==> src/rtl/cpu_pkg.sv <==
// Shared definitions for the 8-bit CPU and its instruction sequencer:
// packed instruction layout and sequencer state encodings.
package cpu_pkg;

    localparam int IW = 12;

    localparam int OP_MSB  = 11;
    localparam int OP_LSB  = 9;
    localparam int RD_MSB  = 8;
    localparam int RD_LSB  = 6;
    localparam int RS1_MSB = 5;
    localparam int RS1_LSB = 3;
    localparam int RS2_MSB = 2;
    localparam int RS2_LSB = 0;

    typedef enum logic [1:0] {
        S_IDLE  = 2'b00,
        S_ISSUE = 2'b01,
        S_WAIT  = 2'b10,
        S_DONE  = 2'b11
    } seq_state_e;

endpackage

==> src/rtl/seq_prog_mem.sv <==
// Program store for the instruction sequencer: DEPTH x IW,
// synchronous write, asynchronous (combinational) read. No reset: contents survive rst_n.
module seq_prog_mem #(
    parameter int DEPTH = 16,
    parameter int AW    = 4,
    parameter int IW    = 12
) (
    input  logic          clk_i,
    input  logic          we_i,
    input  logic [AW-1:0] waddr_i,
    input  logic [IW-1:0] wdata_i,
    input  logic [AW-1:0] raddr_i,
    output logic [IW-1:0] rdata_o
);

    logic [IW-1:0] mem_q [DEPTH];

    // Write port: one slot per edge when enabled.
    always_ff @(posedge clk_i) begin
        if (we_i) begin
            mem_q[waddr_i] <= wdata_i;
        end
    end

    assign rdata_o = mem_q[raddr_i];

endmodule

==> src/rtl/instr_sequencer.sv <==
// Instruction sequencer: replays a stored program of packed ALU instructions into
// the CPU core, one issue pulse per instruction, advancing on the core's cmd_done.
module instr_sequencer
    import cpu_pkg::*;
#(
    parameter int DEPTH = 16,
    parameter int AW    = 4,
    parameter int IW    = cpu_pkg::IW
) (
    input  logic          clk,
    input  logic          rst_n,
    input  logic          load_we,
    input  logic [AW-1:0] load_addr,
    input  logic [IW-1:0] load_data,
    input  logic          run,
    input  logic [AW:0]   prog_len,
    input  logic          abort,
    input  logic          cmd_done,
    output logic          start_cmd,
    output logic [2:0]    op_out,
    output logic [2:0]    rd_out,
    output logic [2:0]    rs1_out,
    output logic [2:0]    rs2_out,
    output logic          busy,
    output logic          prog_done,
    output logic          aborted,
    output logic [AW-1:0] pc
);

    localparam logic [AW:0] DEPTH_L = (AW+1)'(DEPTH);

    seq_state_e    state_q, state_d;
    logic [AW-1:0] pc_q, pc_d;
    logic [AW:0]   len_q, len_d;
    logic          abort_pend_q, abort_pend_d;
    logic          aborted_q, aborted_d;
    logic          start_q, start_d;
    logic          done_q, done_d;
    logic [IW-1:0] instr_q, instr_d;

    logic          mem_we;
    logic [IW-1:0] mem_rdata;
    logic [AW:0]   len_clamped;
    logic          last_instr;
    logic          abort_eff;

    // Loads are only accepted while no program is in flight.
    assign busy        = (state_q == S_ISSUE) || (state_q == S_WAIT);
    assign mem_we      = load_we && !busy;
    assign len_clamped = (prog_len > DEPTH_L) ? DEPTH_L : prog_len;
    assign last_instr  = ({1'b0, pc_q} == (len_q - 1'b1));

    // Read address follows the next pc so fields are registered on ISSUE entry.
    seq_prog_mem #(
        .DEPTH (DEPTH),
        .AW    (AW),
        .IW    (IW)
    ) u_mem (
        .clk_i   (clk),
        .we_i    (mem_we),
        .waddr_i (load_addr),
        .wdata_i (load_data),
        .raddr_i (pc_d),
        .rdata_o (mem_rdata)
    );

    // State and output registers; memory is deliberately outside this reset.
    always_ff @(posedge clk) begin
        if (!rst_n) begin
            state_q      <= S_IDLE;
            pc_q         <= '0;
            len_q        <= '0;
            abort_pend_q <= 1'b0;
            aborted_q    <= 1'b0;
            start_q      <= 1'b0;
            done_q       <= 1'b0;
            instr_q      <= '0;
        end else begin
            state_q      <= state_d;
            pc_q         <= pc_d;
            len_q        <= len_d;
            abort_pend_q <= abort_pend_d;
            aborted_q    <= aborted_d;
            start_q      <= start_d;
            done_q       <= done_d;
            instr_q      <= instr_d;
        end
    end

    // Next-state logic; an abort arriving alongside cmd_done still ends the run.
    always_comb begin
        state_d      = state_q;
        pc_d         = pc_q;
        len_d        = len_q;
        abort_pend_d = abort_pend_q;
        aborted_d    = aborted_q;
        abort_eff    = abort_pend_q || abort;

        unique case (state_q)
            S_IDLE: begin
                if (run) begin
                    aborted_d = 1'b0;
                    if (len_clamped == '0) begin
                        state_d = S_DONE;
                    end else begin
                        pc_d    = '0;
                        len_d   = len_clamped;
                        state_d = S_ISSUE;
                    end
                end
            end
            S_ISSUE: begin
                if (abort) begin
                    abort_pend_d = 1'b1;
                end
                state_d = S_WAIT;
            end
            S_WAIT: begin
                if (abort) begin
                    abort_pend_d = 1'b1;
                end
                if (cmd_done) begin
                    if (abort_eff || last_instr) begin
                        state_d = S_DONE;
                    end else begin
                        pc_d    = pc_q + 1'b1;
                        state_d = S_ISSUE;
                    end
                end
            end
            S_DONE: begin
                aborted_d    = abort_pend_q;
                abort_pend_d = 1'b0;
                state_d      = S_IDLE;
            end
            default: state_d = S_IDLE;
        endcase
    end

    // Output pulses and instruction fields; a same-cycle load to the fetched slot is forwarded.
    always_comb begin
        start_d = (state_d == S_ISSUE);
        done_d  = (state_d == S_DONE);
        instr_d = instr_q;
        if (state_d == S_ISSUE) begin
            if (mem_we && (load_addr == pc_d)) begin
                instr_d = load_data;
            end else begin
                instr_d = mem_rdata;
            end
        end
    end

    assign start_cmd = start_q;
    assign prog_done = done_q;
    assign aborted   = aborted_q;
    assign pc        = pc_q;
    assign op_out    = instr_q[OP_MSB:OP_LSB];
    assign rd_out    = instr_q[RD_MSB:RD_LSB];
    assign rs1_out   = instr_q[RS1_MSB:RS1_LSB];
    assign rs2_out   = instr_q[RS2_MSB:RS2_LSB];

endmodule

==> config.mk <==
export PLATFORM = ihp-sg13g2
export DESIGN_NAME = instr_sequencer
export DESIGN_NICKNAME = d
export VERILOG_FILES = /design/src/rtl/cpu_pkg.sv /design/src/rtl/seq_prog_mem.sv /design/src/rtl/instr_sequencer.sv
export SDC_FILE = /design/constraint.sdc
export NUM_CORES = 1
export LEC_CHECK = 0
export BUFFER_PORTS_ARGS = -buffer_cell sg13g2_buf_4
export CAP_MARGIN = 25
export CORE_ASPECT_RATIO = 1.5
export CORE_MARGIN = 22
export CORE_UTILIZATION = 45
export DETAILED_ROUTE_END_ITERATION = 10
export PLACE_DENSITY = 0.69
export RECOVER_POWER = 50
export SLEW_MARGIN = 20
export SYNTH_ARGS = -nofsm -noshare
export SYNTH_HDL_FRONTEND = slang
export SYNTH_SLANG_ARGS = --single-unit
==> constraint.sdc <==
create_clock -name clk -period 4.7 [get_ports clk]
set_input_delay 0.705 -clock clk [delete_from_list [all_inputs] [get_ports clk]]
set_output_delay 0.705 -clock clk [all_outputs]
set_load 0.1 [all_outputs]
==> ihp-sg13g2_excerpts/config.mk <==
# Excerpt of ihp-sg13g2/config.mk
# The design's config.mk overrides what is set with ?=.
export DONT_USE_CELLS += \
sg13g2_lgcp_1 \
sg13g2_sighold \
sg13g2_slgcp_1 \
sg13g2_dfrbp_2
export MIN_ROUTING_LAYER    ?= Metal2
export MAX_ROUTING_LAYER    ?= Metal5
==> ihp-sg13g2_excerpts/tech.lef <==
# Excerpt of ihp-sg13g2/lef/sg13g2_tech.lef
LAYER Metal1
  TYPE ROUTING ;
  DIRECTION HORIZONTAL ;
  PITCH 0.42 ;
  WIDTH 0.16 ;
END Metal1
LAYER Metal2
  TYPE ROUTING ;
  DIRECTION VERTICAL ;
  PITCH 0.48 ;
  WIDTH 0.20 ;
END Metal2
LAYER Metal3
  TYPE ROUTING ;
  DIRECTION HORIZONTAL ;
  PITCH 0.42 ;
  WIDTH 0.20 ;
END Metal3
LAYER Metal4
  TYPE ROUTING ;
  DIRECTION VERTICAL ;
  PITCH 0.48 ;
  WIDTH 0.20 ;
END Metal4
LAYER Metal5
  TYPE ROUTING ;
  DIRECTION HORIZONTAL ;
  PITCH 0.42 ;
  WIDTH 0.20 ;
END Metal5
# Excerpt of ihp-sg13g2/lef/sg13g2_stdcell.lef
SITE CoreSite
  CLASS CORE ;
  SIZE 0.48 BY 3.78 ;
END CoreSite
==> ihp-sg13g2_excerpts/setRC.tcl <==
# Excerpt of ihp-sg13g2/setRC.tcl
# Resistance in kohm and capacitance in pF, per um of wire. Final timing uses extracted values instead.
set_layer_rc -layer Metal2 -resistance 2.53519E-03 -capacitance 1.69121E-04
set_layer_rc -layer Metal3 -resistance 1.54329E-03 -capacitance 1.82832E-04
set_layer_rc -layer Metal4 -resistance 6.31424E-04 -capacitance 1.66454E-04
set_layer_rc -layer Metal5 -resistance 6.84051E-04 -capacitance 8.57431E-05
set_wire_rc -signal -resistance 2.07259E-03 -capacitance 1.73072E-04
set_wire_rc -clock -resistance 2.48603E-03 -capacitance 1.44812E-04
==> ihp-sg13g2_excerpts/cells.lib <==
/* An excerpt, not the whole library; the values are those that the flow read. Cells: for some kinds
   of gate, the type with the most instances after synthesis (run 1). It also covers part of the
   worst setup path after synthesis (run 1). Some of that path's arcs have their delay table, with
   only the index points near the path's slews and loads. Where several tables fit an arc's edges,
   the slowest sets its delay; tables that set no delay on this path are left out. Everything else
   is left out. */
/* ihp-sg13g2/lib/sg13g2_stdcell_typ_1p20V_25C.lib */
library (sg13g2_stdcell_typ_1p20V_25C) {
  delay_model : table_lookup;
  capacitive_load_unit (1,pf);
  leakage_power_unit : "1pW";
  time_unit : "1ns";
  voltage_unit : "1V";
  nom_temperature : 25;
  nom_voltage : 1.2;
  operating_conditions (sg13g2_stdcell_typ_1p20V_25C) {
    process : 1;
    temperature : 25;
    voltage : 1.2;
  }
  lu_table_template (TIMING_DELAY_7x7ds1) {
    variable_1 : input_net_transition;
    variable_2 : total_output_net_capacitance;
  }
  cell (sg13g2_a21oi_2) {
    area : 14.5152;
    pin (Y) {
      direction : "output";
      function : "!((A1*A2)+B1)";
      timing () {
        related_pin : "B1";
        timing_sense : negative_unate;
        timing_type : combinational;
        when : "(A1 * !A2)";
        cell_rise (TIMING_DELAY_7x7ds1) {
          index_1 ("0.0186, 0.0966, 0.174");
          index_2 ("0.001, 0.0468, 0.078");
          values ( \
            "0.0401992, 0.177198, 0.267732", \
            "0.0660543, 0.212434, 0.303201", \
            "0.0811689, 0.246335, 0.338157" \
          );
        }
      }
    }
    pin (A1) {
      direction : "input";
      capacitance : 0.00581304;
      rise_capacitance : 0.00575811;
      fall_capacitance : 0.00586796;
    }
    pin (A2) {
      direction : "input";
      capacitance : 0.00608028;
      rise_capacitance : 0.00617136;
      fall_capacitance : 0.0059892;
    }
    pin (B1) {
      direction : "input";
      capacitance : 0.00564011;
      rise_capacitance : 0.00578165;
      fall_capacitance : 0.00549856;
    }
  }
  cell (sg13g2_and4_1) {
    area : 14.5152;
    pin (X) {
      direction : "output";
      function : "(A*B*C*D)";
      timing () {
        related_pin : "D";
        timing_sense : positive_unate;
        timing_type : combinational;
        cell_rise (TIMING_DELAY_7x7ds1) {
          index_1 ("0.0186, 0.0966, 0.174");
          index_2 ("0.001, 0.0234");
          values ( \
            "0.139669, 0.222515", \
            "0.167619, 0.250848", \
            "0.188147, 0.272422" \
          );
        }
      }
    }
    pin (A) {
      direction : "input";
      capacitance : 0.00236977;
      rise_capacitance : 0.0023564;
      fall_capacitance : 0.00238314;
    }
    pin (B) {
      direction : "input";
      capacitance : 0.00249579;
      rise_capacitance : 0.00253026;
      fall_capacitance : 0.00246131;
    }
    pin (C) {
      direction : "input";
      capacitance : 0.00249119;
      rise_capacitance : 0.00253497;
      fall_capacitance : 0.00244741;
    }
    pin (D) {
      direction : "input";
      capacitance : 0.00249915;
      rise_capacitance : 0.00255237;
      fall_capacitance : 0.00244592;
    }
  }
  cell (sg13g2_dfrbpq_1) {
    area : 48.9888;
    cell_leakage_power : 510.516;
    pin (Q) {
      direction : "output";
      function : "IQ";
    }
    pin (CLK) {
      direction : "input";
      capacitance : 0.00276968;
      rise_capacitance : 0.00296935;
      fall_capacitance : 0.00253673;
    }
    pin (D) {
      direction : "input";
      capacitance : 0.00141962;
      rise_capacitance : 0.00140953;
      fall_capacitance : 0.00142972;
    }
    pin (RESET_B) {
      direction : "input";
      capacitance : 0.00508666;
      rise_capacitance : 0.00509659;
      fall_capacitance : 0.00507838;
    }
    ff (IQ,IQN) {
      clear : "RESET_B'";
      clocked_on : "CLK";
      next_state : "D";
    }
  }
  cell (sg13g2_mux2_1) {
    area : 18.144;
    cell_leakage_power : 246.339;
    pin (X) {
      direction : "output";
      function : "(!S*A0)+(S*A1)";
      timing () {
        related_pin : "S";
        timing_sense : negative_unate;
        timing_type : combinational;
        when : "(A0 * !A1)";
        cell_fall (TIMING_DELAY_7x7ds1) {
          index_1 ("0.0186, 0.0966");
          index_2 ("0.001, 0.0234");
          values ( \
            "0.138607, 0.204684", \
            "0.171992, 0.237997" \
          );
        }
      }
    }
    pin (A0) {
      direction : "input";
      capacitance : 0.00278055;
      rise_capacitance : 0.00282301;
      fall_capacitance : 0.00273808;
    }
    pin (A1) {
      direction : "input";
      capacitance : 0.00288461;
      rise_capacitance : 0.0029269;
      fall_capacitance : 0.00284232;
    }
    pin (S) {
      direction : "input";
      capacitance : 0.00505031;
      rise_capacitance : 0.00509659;
      fall_capacitance : 0.00500403;
    }
  }
  cell (sg13g2_nand2_1) {
    area : 7.2576;
    cell_leakage_power : 81.2456;
    pin (Y) {
      direction : "output";
      function : "!(A*B)";
    }
    pin (A) {
      direction : "input";
      capacitance : 0.00288593;
      rise_capacitance : 0.00292764;
      fall_capacitance : 0.00284422;
    }
    pin (B) {
      direction : "input";
      capacitance : 0.00297812;
      rise_capacitance : 0.00309603;
      fall_capacitance : 0.0028602;
    }
  }
  cell (sg13g2_nand4_1) {
    area : 10.8864;
    pin (Y) {
      direction : "output";
      function : "!(A*B*C*D)";
      timing () {
        related_pin : "D";
        timing_sense : negative_unate;
        timing_type : combinational;
        cell_fall (TIMING_DELAY_7x7ds1) {
          index_1 ("0.0186, 0.0966, 0.174");
          index_2 ("0.001, 0.0234");
          values ( \
            "0.0829563, 0.26089", \
            "0.108794, 0.289985", \
            "0.1265, 0.313436" \
          );
        }
      }
    }
    pin (A) {
      direction : "input";
      capacitance : 0.00287103;
      rise_capacitance : 0.00290247;
      fall_capacitance : 0.00283958;
    }
    pin (B) {
      direction : "input";
      capacitance : 0.00301034;
      rise_capacitance : 0.00310698;
      fall_capacitance : 0.00291369;
    }
    pin (C) {
      direction : "input";
      capacitance : 0.00302907;
      rise_capacitance : 0.00313842;
      fall_capacitance : 0.00291972;
    }
    pin (D) {
      direction : "input";
      capacitance : 0.00299934;
      rise_capacitance : 0.00312127;
      fall_capacitance : 0.00287742;
    }
  }
  cell (sg13g2_nor2_1) {
    area : 7.2576;
    pin (Y) {
      direction : "output";
      function : "!(A+B)";
      timing () {
        related_pin : "B";
        timing_sense : negative_unate;
        timing_type : combinational;
        cell_rise (TIMING_DELAY_7x7ds1) {
          index_1 ("0.0186, 0.0966, 0.174");
          index_2 ("0.001, 0.0234, 0.039");
          values ( \
            "0.0354437, 0.167884, 0.257977", \
            "0.0583183, 0.203188, 0.293381", \
            "0.0706742, 0.236449, 0.327929" \
          );
        }
      }
    }
    pin (A) {
      direction : "input";
      capacitance : 0.00304068;
      rise_capacitance : 0.00301218;
      fall_capacitance : 0.00306918;
    }
    pin (B) {
      direction : "input";
      capacitance : 0.00291906;
      rise_capacitance : 0.00299277;
      fall_capacitance : 0.00284534;
    }
  }
  cell (sg13g2_o21ai_1) {
    area : 9.072;
    pin (Y) {
      direction : "output";
      function : "!((A1+A2)*B1)";
      timing () {
        related_pin : "A2";
        timing_sense : negative_unate;
        timing_type : combinational;
        cell_rise (TIMING_DELAY_7x7ds1) {
          index_1 ("0.0186, 0.0966, 0.174");
          index_2 ("0.001, 0.0234");
          values ( \
            "0.0584838, 0.216364", \
            "0.0878974, 0.251992", \
            "0.108542, 0.286795" \
          );
        }
      }
    }
    pin (A1) {
      direction : "input";
      capacitance : 0.00337155;
      rise_capacitance : 0.00346418;
      fall_capacitance : 0.00327892;
    }
    pin (A2) {
      direction : "input";
      capacitance : 0.0033406;
      rise_capacitance : 0.00352754;
      fall_capacitance : 0.00315366;
    }
    pin (B1) {
      direction : "input";
      capacitance : 0.00320963;
      rise_capacitance : 0.00329962;
      fall_capacitance : 0.00311964;
    }
  }
}
# Use of the excerpt's cells after synthesis (run 1)
# synth_cell_usage
lib_cell	n	area_um2
mux2_1	246	4463.4
dfrbpq_1	219	10728.5
nand2_1	85	616.9
o21ai_1	59	535.2
nor2_1	30	217.7
and4_1	24	348.4
nand4_1	17	185.1
a21oi_2	4	58.1
other types (31)	496	4824.3
total	1180	21977.7

# Worst setup path after synthesis (run 1), arc by arc
# Ideal clock, no wire load.
# synth_path_start
path_type	input to register
port_arrival_ns	0.7050
# synth_arcs
lib_cell	arc	edges	input_slew_ns	fanout	load_cap_pF	arc_delay_ns
nor2_1	B->Y	fall->rise	0.0000	2	0.0051	0.0539
and4_1	D->X	rise->rise	0.0632	1	0.0087	0.1842
buf_8	A->X	rise->rise	0.0607	7	0.0235	0.0852
nand2_2	B->Y	rise->fall	0.0271	2	0.0082	0.0520
a21oi_2	B1->Y	fall->rise	0.0485	1	0.0087	0.0738
buf_8	A->X	rise->rise	0.0662	5	0.0337	0.0919
xnor2_1	B->Y	rise->rise	0.0322	4	0.0276	0.2108
buf_8	A->X	rise->rise	0.2553	10	0.0510	0.1579
mux2_1	S->X	rise->fall	0.0482	1	0.0029	0.1569
a22oi_1	B1->Y	fall->rise	0.0349	1	0.0031	0.0760
nand4_1	D->Y	rise->fall	0.0688	1	0.0032	0.1169
o21ai_1	A2->Y	fall->rise	0.0808	1	0.0014	0.0849
# synth_path_end
t_arrival_ns	2.0495
t_required_ns	4.5711
setup_slack_ns	2.5217

==> results by group, run 1 <==
Worst setup path
  – Crit. Startpoint: abort
  – Worst-path cell chain: buf_4 -> nor2_1 -> and4_1 -> nand2_2 -> a21oi_1 -> buf_1 -> xnor2_1 -> buf_1 -> buf_1 -> mux2_1 -> a22oi_1 -> nand4_1 -> o21ai_1
  – WP data required: 4.87 ns
  – Data arrival, critical path: 3.10 ns
  – CP most frequent cell: buf_1
  – Critical path capture point type: flip-flop
  – Worst path slowest cell: xnor2_1
  – Startpoint types: primary input
  – Crit Reg-Reg Startpoint: len_q[1]$_SDFFE_PN0P_
  – Critical Path Max Stage Delay: 0.47 ns
  – Delay-heaviest family, CP: buffers and inverters
  – Kind of critical path: in2reg
  – Critical path buffer and inverter count: 4
  – Crit path max fanout: 8

Detailed routing
  – DR WL/cell: 29.8 um
  – Iter 0 DRT Violations: 622
  – Routed wire length: 44.1 mm
  – Detailed Routing Iterations Pass 1: 5
  – Vias per cell: 6.33
  – DRC errors left: 0
  – Antenna viol nets, final: 0
  – Vias: 9362

Timing
  – Tmin final: 2.93 ns
  – Setup violators final: 0
  – Slew Limit Headroom: 64.9%
  – Worst Skew: 0.00991 ns
  – Max-fanout violation count: 0
  – RSZ-0062 raised after global routing: false
  – Pins over their slew limit: 0
  – Worst Tran Pin Value: 0.880 ns
  – Setup TNS: 0 ns
  – Final period util: 62.4%
  – Final Hold Fails: 0
  – Max Clock Freq: 341 MHz

Floorplanning
  – Effective utilization at floorplan: 45.5%
  – Top-Level Pins: 47
  – Core ar.: 48300 um^2
  – Die Width: 224 um
  – Row Count: 71
  – Tap Count: 0
  – Chip Height: 315 um
  – Die footprint: 70600 um^2

Placed design
  – Final HPWL DP: 34.0 mm
  – Placed Instance Area: 23800 um^2
  – Port Buffer Count: 46
  – Routability cong.: 0.503
  – Placed insts: 1445

Logic synthesis
  – Post-synthesis mux area share: 20.4%
  – Syn Std Cell Area: 22000 um^2
  – Compound-Gate Fraction of Synth Area: 8.30%
  – Largest family of logic cells by synthesized area: multiplexers
  – Seq/Total Area, Yosys: 48.8%
  – Post-synthesis simple-gate area fraction: 14.1%
  – Commonest cells post-synth: mux2_1, dfrbpq_1, nand2_1
  – Synthesis Warnings: 1
  – Synth area leaders: dfrbpq_1, mux2_1, nand3_1, nand2_1, buf_1
  – Ys flop type: dfrbpq_1
  – Mapped Avg Cell Area: 18.6 um^2
  – Synth top area share: 48.8%
  – Post-synthesis instance total: 1180
  – Largest area contributor in the netlist: dfrbpq_1
  – Top-count cell post-synth: mux2_1
  – #FFs+latches synth: 219
  – Yosys cell types: 39
  – XOR/XNOR Fraction of Synth Area: 0.396%

Global routing
  – Metal4 Track Usage GR: 0.226%
  – Metal2 Resource Use GR: 23.0%
  – GRT Util Overall: 8.24%
  – Vias in the first global route: 9350
  – Largest net degree at the start of global routing: 9
  – Initial antenna violation count: 0
  – Gr ovfl total: 0
  – Global-route wire length before repair: 67.7 mm
  – GRT Max-Usage Layer: Metal2
  – Metal3 Resource Use GR: 11.2%

CTS
  – CTS resizes: 0
  – CTS tree: done
  – Sink Count: 219
  – Root Driver: buf_8
  – Clock latency at the later pin of the worst-skew pair: 0.31 ns
  – CTS Hold Bufs: 0
  – CTS buffer count: 33
  – Post-CTS Setup Bufs: 0
  – Longest Clk Path Bufs: 3
  – H-tree levels: 2
  – Clock transition at path regs: 0.03 ns

Min path
  – Min-delay src: aborted$_SDFFE_PN0P_
  – Hold crit path type: reg2reg

Final layout
  – Area of the multi-input gates: 9470 um^2
  – Share of layout cells above drive strength 1: 4.80%
  – Non-Filler Instances: 1479
  – Layout area overhead: 14.2%
  – Sequential Area: 10700 um^2
  – # diodes: 0
  – Fill cells: 2701
  – Design area: 25100 um^2
  – Final net count: 1507

Power and ir drop
  – Lkg Pwr: 1590 nW
  – Pwr Density: 221 nW/um^2
  – Max IR drop VDD: 2.85 mV
  – Final Total Pwr: 5.54 mW

Run status
  – Outcome: completed

Run
  – MaxCap Viol Count: 0
-- sequential cells by signal (all words and copies together), names as in the netlist --
| register | count |
|---|---|
| prog_done | 1 |
| instr_q | 12 |
| aborted | 1 |
| pc | 4 |
| abort_pend_q | 1 |
| state_q | 2 |
| len_q | 5 |
| u_mem.mem_q | 192 |
| start_cmd | 1 |
-- path summary, 6_finish.rpt --
path                             end  slack [ns]  cells after the start
max          instr_q[8]$_SDFFE_PN0P_        1.77                     13
min             aborted$_SDFFE_PN0P_        0.28                      2
max reg2reg  instr_q[8]$_SDFFE_PN0P_        1.89                     12
min reg2reg     aborted$_SDFFE_PN0P_        0.28                      2
-- metrics by stage --
step	hold slack, ns	setup WS, ns	utilization (%)
2_1_floorplan	0.280	2.52	-
3_3_place_gp	0.285	1.65	49.3
4_1_cts	0.291	1.85	52.3
5_1_grt	0.315	1.59	52.0
6_report	0.281	1.77	52.0
3_5_place_dp	0.284	1.59	49.3
-- final cells by class --
type	count	share of cell area (%)
inverters	82	1.78
flip-flops and latches	219	42.7
multi-input cells	754	37.7
repair buffers	171	5.70
tie cells	219	6.33
clock buffers	34	5.71
-- per-layer routing --
| layer | wire (um) | vias up |
|---|---|---|
| Metal1 | - | 4707 |
| Metal3 | 17200 | 323 |
| Metal2 | 24600 | 4329 |
| Metal5 | 15 | - |
| Metal4 | 2340 | 3 |
-- power by group --
| part | switching [mW] | internal (mW) |
|---|---|---|
| Sequential | 0.171 | 3.15 |
| Clock | 0.549 | 0.969 |
| Combinational | 0.336 | 0.367 |
-- cell families (layout without fill, tap and decap cells) --
logic type | count (synthesis) | in the layout
other | 1 | 219
XOR/XNOR | 6 | 6
multiplexers | 247 | 247
flip-flops | 219 | 219
AND/OR/NAND/NOR | 334 | 334
buffers and inverters | 206 | 287
AO/OA/AOI/OAI | 167 | 167
-- cell usage in the layout, fill, tap and decap left out, types with 2 or more instances in the layout --
cell / Yosys / layout
a21oi_1: 14 / 17
a22oi_1: 52 / 52
and4_1: 24 / 24
xnor2_1: 5 / 5
a221oi_1: 31 / 31
inv_1: 82 / 82
and3_1: 4 / 4
buf_8: 15 / 5
nand2_2: 2 / 2
nor2_1: 30 / 30
tiehi: 1 / 219
buf_1: 83 / 145
nor4_2: 2 / 2
nor2b_2: 3 / 2
nor3_1: 21 / 21
buf_4: 8 / 25
dfrbpq_1: 219 / 219
nor2b_1: 5 / 6
or2_1: 4 / 4
buf_16: 2 / 29
mux2_1: 246 / 246
or4_1: 4 / 4
a21o_1: 6 / 6
nand2b_1: 5 / 5
nor4_1: 7 / 7
nand4_1: 17 / 17
and2_1: 39 / 39
nand2_1: 85 / 85
o21ai_1: 59 / 59
nand3_1: 78 / 78
-- worst reg2reg max path: cells and delay by family (launching register included) --
kind / cells / stage delay, ns
compound gates: 5 / 0.78
xor+xnor: 1 / 0.45
buf+inv: 3 / 0.70
flops: 1 / 0.24
mux: 1 / 0.20
simple gates: 2 / 0.28
Power figures use the tool's default switching activity.
==> run 2, diff against run 1 <==
- PLACE_DENSITY: 0.69 -> 0.71
- clock period: 4.7 -> 2.4 ns (I/O delays scaled with it)
==> run 2 against run 1 <==
Net effect:
- global-route usage up 0.23 points
- sequential power up 96%
- utilization up 0.78 points
- hold slack worse by 0.071 ns
==> results by group, run 2 (synthesized netlist as in run 1, its figures left out) <==
Global routing
  – GRT Util Overall: 8.47% (+0.23 points)
  – Vias in the first global route: 9426 (+0.81%)
  – Global-route wire length before repair: 68.8 mm (+1.6%)
  – Gr ovfl total: 0 (unchanged)
  – Largest net degree at the start of global routing: 9 (unchanged)
  – Initial antenna violation count: 0 (unchanged)

Timing
  – Final period util: 94.1%
  – Worst Tran Pin Value: 0.633 ns (-0.247 ns)
  – Pins over their slew limit: 0 (unchanged)
  – Slew Limit Headroom: 74.7% (+9.8 points)
  – Max-fanout violation count: 0 (unchanged)
  – Final Hold Fails: 0 (unchanged)
  – Worst Skew: 0.0162 ns (+0.00625 ns)
  – Setup TNS: 0 ns (unchanged)
  – Tmin final: 2.26 ns
  – Setup violators final: 0 (unchanged)
  – Max Clock Freq: 443 MHz
  – Hold WS: 0.210 ns (-0.0709 ns)

Power and ir drop
  – Net Sw Frac: 19.0% (-0.025 points)
  – Lkg Pwr: 1570 nW (-0.94%)
  – Sw power: 2.07 mW (+96%)
  – Comb pwr share: 12.6% (about the same)
  – Pwr Density: 426 nW/um^2 (+93%)
  – Clk network pwr share: 27.3% (about the same)
  – Internal: 8.79 mW (+96%)
  – Sequential Power Share: 60.1% (+0.2 points)
  – Max IR drop VDD: 4.70 mV (+65%)

Floorplanning
  – Top-Level Pins: 47 (unchanged)
  – Effective utilization at floorplan: 45.5% (unchanged)
  – Row Count: 71 (unchanged)
  – Chip Height: 315 um (unchanged)
  – Core ar.: 48300 um^2 (unchanged)
  – Die Width: 224 um (unchanged)
  – Die footprint: 70600 um^2 (unchanged)
  – Tap Count: 0 (unchanged)

Final layout
  – Layout area overhead: 15.9%
  – Final net count: 1544 (+2.5%)
  – # diodes: 0 (unchanged)
  – Commonest non-fill, non-tap cell in the layout: mux2_1
  – Top Registers: u_mem.mem_q x192, instr_q x12, len_q x5
  – Sequential Area: 10700 um^2 (unchanged)
  – Design area: 25500 um^2 (+1.5%)
  – Largest Register: u_mem.mem_q
  – Fill cells: 2664 (-1.4%)
  – Number of flip-flops in the largest register: 192 (unchanged)
  – Share of layout cells above drive strength 1: 7.12% (+2.3 points)
  – Area of the multi-input gates: 9490 um^2 (+0.17%)
  – Most frequent cells in the layout: mux2_1, dfrbpq_1, tiehi

Worst setup path
  – Worst path slowest cell: dfrbpq_1
  – Crit path max fanout: 8 (unchanged)
  – Critical Path Max Stage Delay: 0.22 ns (-0.25 ns)
  – R2R Path End: instr_q[2]$_SDFFE_PN0P_
  – Startpoint types: flip-flop
  – Kind of critical path: reg2reg
  – R2R depth: 13 (+1)
  – Critical path capture point type: flip-flop
  – Data arrival, critical path: 2.43 ns (-0.67 ns)
  – Worst-path cell chain: xor2_1 -> nand4_1 -> o21ai_1 -> buf_1 -> a21o_2 -> buf_2 -> buf_2 -> buf_2 -> nand3_1 -> and4_1 -> o21ai_1 -> nand4_1 -> o21ai_1
  – R2r setup slk: 0.14 ns (-1.75 ns)
  – WP data required: 2.57 ns (-2.30 ns)
  – Crit Reg-Reg Startpoint: len_q[2]$_SDFFE_PN0P_

CTS
  – Clock transition at path regs: 0.03 ns (about the same)
  – CTS tree: done
  – Sink Count: 219 (unchanged)
  – Clock latency at the later pin of the worst-skew pair: 0.31 ns (about the same)
  – CTS Hold Bufs: 0 (unchanged)
  – Longest Clk Path Bufs: 3 (unchanged)
  – CTS buffer count: 33 (unchanged)
  – H-tree levels: 2 (unchanged)
  – Root Driver: buf_8

Run
  – MaxCap Viol Count: 0 (unchanged)

Detailed routing
  – Iter 0 DRT Violations: 635 (+2.1%)
  – Antenna viol nets, final: 0 (unchanged)
  – Routed wire length: 45.5 mm (+3.2%)
  – Metal3 routed WL: 17.7 mm (+3.1%)
  – DRC errors left: 0 (unchanged)
  – Detailed Routing Iterations Pass 1: 5 (unchanged)
  – Vias: 9654 (+3.1%)
  – Metal4 wire len: 2.67 mm (+14%)
  – Vias per cell: 6.37 (+0.60%)
  – DRT Metal2 WL: 25.2 mm (+2.3%)
  – DR WL/cell: 30.0 um (+0.68%)

Placed design
  – Final HPWL DP: 35.7 mm (+4.9%)
  – Placed Instance Area: 24100 um^2 (+1.2%)
  – Routability cong.: 0.506 (+0.72%)
  – Port Buffer Count: 46 (unchanged)

Run status
  – Outcome: completed

Min path
  – Hold Crit Depth: 2 (unchanged)
  – Hold crit path type: in2reg
  – Hold Path Sink: pc[2]$_SDFF_PN0_
  – Min-delay src: rst_n
==> run 2: power by group through the flow <==
stage	registers [mW]	clock network, mW	logic (mW)
floorplan	6.51	0	1.03
global placement	6.54	0	1.34
detailed placement	6.57	0	1.37
CTS	6.53	2.98	1.39
global route	6.59	3.11	1.51
finish	6.52	2.96	1.37
==> run 2: routing by layer <==
metal | part of all wire [%] | GRT usage, % | vias to the layer above
Metal3 | 39 | 11.6 | 361
Metal1 | - | - | 4797
Metal4 | 5.9 | 0.452 | 2
Metal2 | 55 | 23.2 | 4494
Metal5 | 0.0066 | 0 | -
==> run 2: how the worst max path moves through the flow <==
stage	cells after the start	slack (ns)	end	startpoint
5_1_grt	12	-0.004	instr_q[2]$_SDFFE_PN0P_	pc[0]$_SDFF_PN0_
3_3_place_gp	13	0.09	instr_q[2]$_SDFFE_PN0P_	abort
4_1_cts	12	0.07	instr_q[2]$_SDFFE_PN0P_	pc[3]$_SDFF_PN0_
6_report	13	0.14	instr_q[2]$_SDFFE_PN0P_	len_q[2]$_SDFFE_PN0P_
3_5_place_dp	13	0.07	instr_q[2]$_SDFFE_PN0P_	abort
2_1_floorplan	13	0.23	instr_q[0]$_SDFFE_PN0P_	pc[2]$_SDFF_PN0_
==> run 2: cell type report <==
cell class | count | share of cell area (%)
Sequential cell | 219 | 42.1
Multi-Input combinational cell | 754 | 37.2
Timing Repair Buffer | 208 | 7.02
Tie cell | 219 | 6.24
Clock buffer | 34 | 5.63
Inverter | 82 | 1.75
==> run 2: metrics by stage <==
stage / power [mW] / utilization, % / worst slack [ns] / instances
3_3_place_gp: 7.88 / 49.9 / 0.0875 / 1475
2_1_floorplan: 7.53 / - / 0.231 / 1398
4_1_cts: 10.9 / 52.9 / 0.0724 / 1509
6_report: 10.9 / 52.7 / 0.142 / 1516
3_5_place_dp: 7.94 / 49.9 / 0.0684 / 1475
5_1_grt: 11.2 / 52.7 / -0.00429 / 1516
==> run 2: worst max-delay path, delay by kind of cell, from the launching register on <==
family,cells,cell delay [ns]
AND/OR/NAND/NOR,4,0.54
XOR/XNOR,1,0.20
AO/OA/AOI/OAI,4,0.56
flip-flops,1,0.22
buffers and inverters,4,0.59
==> run 2: timing repair <==
item                       in CTS  in global routing
setup endpoints to repair       0                 10
setup buffers                   0                  7
gates resized for setup         0                  6
==> run 3, diff against run 2 <==
- ABC_CLOCK_PERIOD_IN_PS: unset -> 2400
- CORE_MARGIN: 22 -> unset
- PLACE_DENSITY: 0.71 -> 0.72
- SYNTH_HIERARCHICAL: unset -> 1
==> run 3 against run 2 <==
Net effect:
- sequential share of layout area up 5.0 points
- utilization up 1.6 points
- critical endpoint is now instr_q[6]$_SDFFE_PN0P_
- routed wire length down 28%
- clock skew down 0.010 ns
- critical path depth up 3
==> results by group, run 3 <==
Worst setup path
  – Startpoint types: flip-flop
  – Data arrival, critical path: 2.38 ns (-0.05 ns)
  – Worst path slowest cell: dfrbpq_1
  – R2R Path End: instr_q[6]$_SDFFE_PN0P_
  – Worst-path cell chain: nor2b_1 -> mux2_1 -> a21oi_2 -> o21ai_1 -> xnor2_1 -> nor2_1 -> buf_8 -> buf_8 -> buf_8 -> buf_1 -> mux4_1 -> a22oi_1 -> nand2_1 -> inv_1 -> mux2_1 -> a21oi_2
  – R2R depth: 16 (+3)
  – Critical path buffer and inverter count: 5 (+1)
  – Critical path capture point type: flip-flop
  – Critical Path Max Stage Delay: 0.28 ns (+0.06 ns)
  – Crit path max fanout: 8 (unchanged)
  – Kind of critical path: reg2reg
  – Delay-heaviest family, CP: buffers and inverters
  – WP data required: 2.57 ns (about the same)
  – CP most frequent cell: buf_8
  – Crit Reg-Reg Startpoint: pc[3]$_SDFF_PN0_
  – R2r setup slk: 0.19 ns (+0.05 ns)

Global routing
  – GRT Util Overall: 7.55% (-0.92 points)
  – Vias in the first global route: 7164 (-24%)
  – Initial antenna violation count: 0 (unchanged)
  – Gr ovfl total: 0 (unchanged)
  – Global-route wire length before repair: 51.0 mm (-26%)
  – Largest net degree at the start of global routing: 9 (unchanged)

Detailed routing
  – Routed wire length: 33.0 mm (-28%)
  – Detailed Routing Iterations Pass 1: 4 (-1)
  – Vias per cell: 5.98 (-6.0%)
  – DR WL/cell: 30.4 um (+1.1%)
  – Top layer used by detailed routing: Metal4
  – Metal4 wire len: 877 um (-67%)
  – DRT Metal2 WL: 18.7 mm (-26%)
  – Iter 0 DRT Violations: 271 (-57%)
  – Metal3 routed WL: 13.4 mm (-24%)
  – Vias: 6499 (-33%)
  – DRC errors left: 0 (unchanged)
  – Antenna viol nets, final: 0 (unchanged)

Placed design
  – Routability cong.: 0.460 (-9.2%)
  – Final HPWL DP: 24.9 mm (-30%)
  – Port Buffer Count: 46 (unchanged)

Power and ir drop
  – Comb pwr share: 11.7% (-0.9 points)
  – Pwr Density: 470 nW/um^2 (+10%)
  – Sw power: 1.88 mW (-8.8%)
  – Max IR drop VDD: 6.22 mV (+32%)
  – Sequential Power Share: 60.8% (+0.7 points)
  – Lkg Pwr: 1350 nW (-14%)
  – Net Sw Frac: 17.6% (-1.5 points)
  – Clk network pwr share: 27.5% (+0.2 points)
  – Internal: 8.83 mW (+0.53%)

Run status
  – Outcome: completed

Timing
  – Setup TNS: 0 ns (unchanged)
  – Final Hold Fails: 0 (unchanged)
  – Worst Skew: 0.00569 ns (-0.0105 ns)
  – Pins over their slew limit: 0 (unchanged)
  – RSZ-0062 raised after global routing: false
  – Max Clock Freq: 453 MHz (+2.3%)
  – Setup violators final: 0 (unchanged)
  – Max-fanout violation count: 0 (unchanged)
  – Hold WS: 0.255 ns (+0.0447 ns)
  – Worst Tran Pin Value: 0.577 ns (-0.0566 ns)
  – Tmin final: 2.21 ns (-0.0502 ns)
  – Final period util: 92.0% (-2.1 points)
  – Slew Limit Headroom: 77.0% (+2.3 points)

CTS
  – Clock latency at the later pin of the worst-skew pair: 0.30 ns (about the same)
  – CTS tree: done
  – H-tree levels: 2 (unchanged)
  – CTS Hold Bufs: 0 (unchanged)
  – Sink Count: 219 (unchanged)
  – Post-CTS Setup Bufs: 0 (unchanged)
  – Longest Clk Path Bufs: 3 (unchanged)
  – CTS resizes: 0 (unchanged)
  – Root Driver: buf_8
  – Clock transition at path regs: 0.03 ns (about the same)
  – CTS buffer count: 33 (unchanged)

Logic synthesis
  – Post-synthesis instance total: 762 (-35%)
  – Ys flop type: dfrbpq_1
  – Syn Std Cell Area: 19200 um^2 (-13%)
  – Synthesis Warnings: 4 (+3)
  – Synth area leaders: dfrbpq_1, mux2_1, mux4_1, buf_8, a22oi_1
  – Largest area contributor in the netlist: dfrbpq_1
  – Commonest cells post-synth: dfrbpq_1, mux2_1, mux4_1
  – Seq/Total Area, Yosys: 55.9% (+7.1 points)
  – #FFs+latches synth: 219 (unchanged)
  – Synth top area share: 55.9% (+7.1 points)
  – Yosys cell types: 38 (-2.6%)
  – Mapped Avg Cell Area: 25.2 um^2 (+35%)
  – Top-count cell post-synth: dfrbpq_1

Floorplanning
  – Chip Height: 288 um (-8.5%)
  – Die footprint: 58600 um^2 (-17%)
  – Row Count: 66 (-7.0%)
  – Die Width: 204 um (-9.3%)
  – Top-Level Pins: 47 (unchanged)
  – Tap Count: 0 (unchanged)
  – Core ar.: 41900 um^2 (-13%)
  – Effective utilization at floorplan: 45.8% (+0.31 points)

Final layout
  – Fill cells: 2132 (-20%)
  – # diodes: 0 (unchanged)
  – Top Registers: u_mem/mem_q x192, instr_q x12, len_q x5
  – Largest Register: u_mem/mem_q
  – Sequential Area: 10700 um^2 (about the same)
  – Final net count: 1114 (-28%)
  – Share of layout cells above drive strength 1: 11.0% (+3.8 points)
  – Most frequent cells in the layout: tiehi, dfrbpq_1, mux2_1
  – Area of the multi-input gates: 7410 um^2 (-22%)
  – Number of flip-flops in the largest register: 192 (unchanged)
  – Commonest non-fill, non-tap cell in the layout: tiehi
  – Layout area overhead: 18.7%

Min path
  – Hold Path Sink: abort_pend_q$_SDFFE_PN0P_
  – Hold crit path type: in2reg
  – Hold Crit Depth: 2 (unchanged)
  – Min-delay src: rst_n

Run
  – MaxCap Viol Count: 0 (unchanged)
==> run 3: cell count changes after synthesis, moves of 26 or more <==
cell      before  now
a221oi_1      31    2
a22oi_1       52   26
and2_1        39   11
buf_1         83   35
inv_1         82   33
mux2_1       246  196
mux4_1         0   48
nand2_1       85   24
nand3_1       78    2
o21ai_1       59   22
==> run 3: worst max path at each step <==
stage | from | end | cells after the start
after floorplan | pc[1]$_SDFF_PN0_ | instr_q[10]$_SDFFE_PN0P_ | 15
after global placement | cmd_done | instr_q[7]$_SDFFE_PN0P_ | 16
after detailed placement | cmd_done | instr_q[6]$_SDFFE_PN0P_ | 17
after CTS | pc[1]$_SDFF_PN0_ | instr_q[7]$_SDFFE_PN0P_ | 15
after global routing | pc[3]$_SDFF_PN0_ | instr_q[6]$_SDFFE_PN0P_ | 16
final | pc[3]$_SDFF_PN0_ | instr_q[6]$_SDFFE_PN0P_ | 16
==> run 3: cell type report <==
cell class,instances,area share [%]
Clock buffer,34,6.29
Timing Repair Buffer,139,6.24
Multi-Input combinational cell,440,32.5
Sequential cell,219,47.1
Inverter,35,0.868
Tie cell,219,6.98
==> run 3: layer usage <==
layer	track usage, %	vias to the layer above
Metal2	20.3	2999
Metal5	0	-
Metal4	0.200	0
Metal3	10.9	92
Metal1	-	3408
==> run 3: cells by family (layout without fill, tap and decap cells) <==
family | count (synthesis) | in the layout | share of synthesized area, %
AND/OR/NAND/NOR | 106 | 106 | 5.07
AO/OA/AOI/OAI | 72 | 72 | 4.03
multiplexers | 256 | 256 | 29.3
buffers and inverters | 101 | 208 | 5.19
other | 2 | 219 | 0.0756
flip-flops | 219 | 219 | 55.9
XOR/XNOR | 6 | 6 | 0.454
==> run 3: power groups by stage <==
stage	sequential, mW	clock, mW	combinational, mW
floorplan	6.52	0	0.952
global placement	6.55	0	1.24
detailed placement	6.57	0	1.26
CTS	6.53	2.96	1.28
global route	6.59	3.09	1.36
finish	6.52	2.94	1.25
==> run 3: stage by stage <==
| stage | total power [mW] | setup slack (ns) | instance area (um^2) | util, % | cells |
|---|---|---|---|---|---|
| final | 10.7 | 0.193 | 22800 | 54.4 | 1086 |
| after global routing | 11.0 | 0.0123 | 22800 | 54.4 | 1086 |
| after CTS | 10.8 | 0.138 | 23000 | 54.9 | 1086 |
| after detailed placement | 7.83 | 0.103 | 21600 | 51.5 | 1052 |
| after global placement | 7.80 | 0.118 | 21600 | 51.5 | 1052 |
| after floorplan | 7.47 | 0.00635 | 20800 | - | 979 |
==> run 3: worst reg2reg max path, stage by stage, from the launching register on <==
cell	delay (ns)
dfrbpq_1	0.28
nor2b_1	0.17
mux2_1	0.13
a21oi_2	0.11
o21ai_1	0.19
xnor2_1	0.10
nor2_1	0.13
buf_8	0.14
buf_8	0.10
buf_8	0.11
buf_1	0.11
mux4_1	0.15
a22oi_1	0.11
nand2_1	0.07
inv_1	0.04
mux2_1	0.10
a21oi_2	0.05
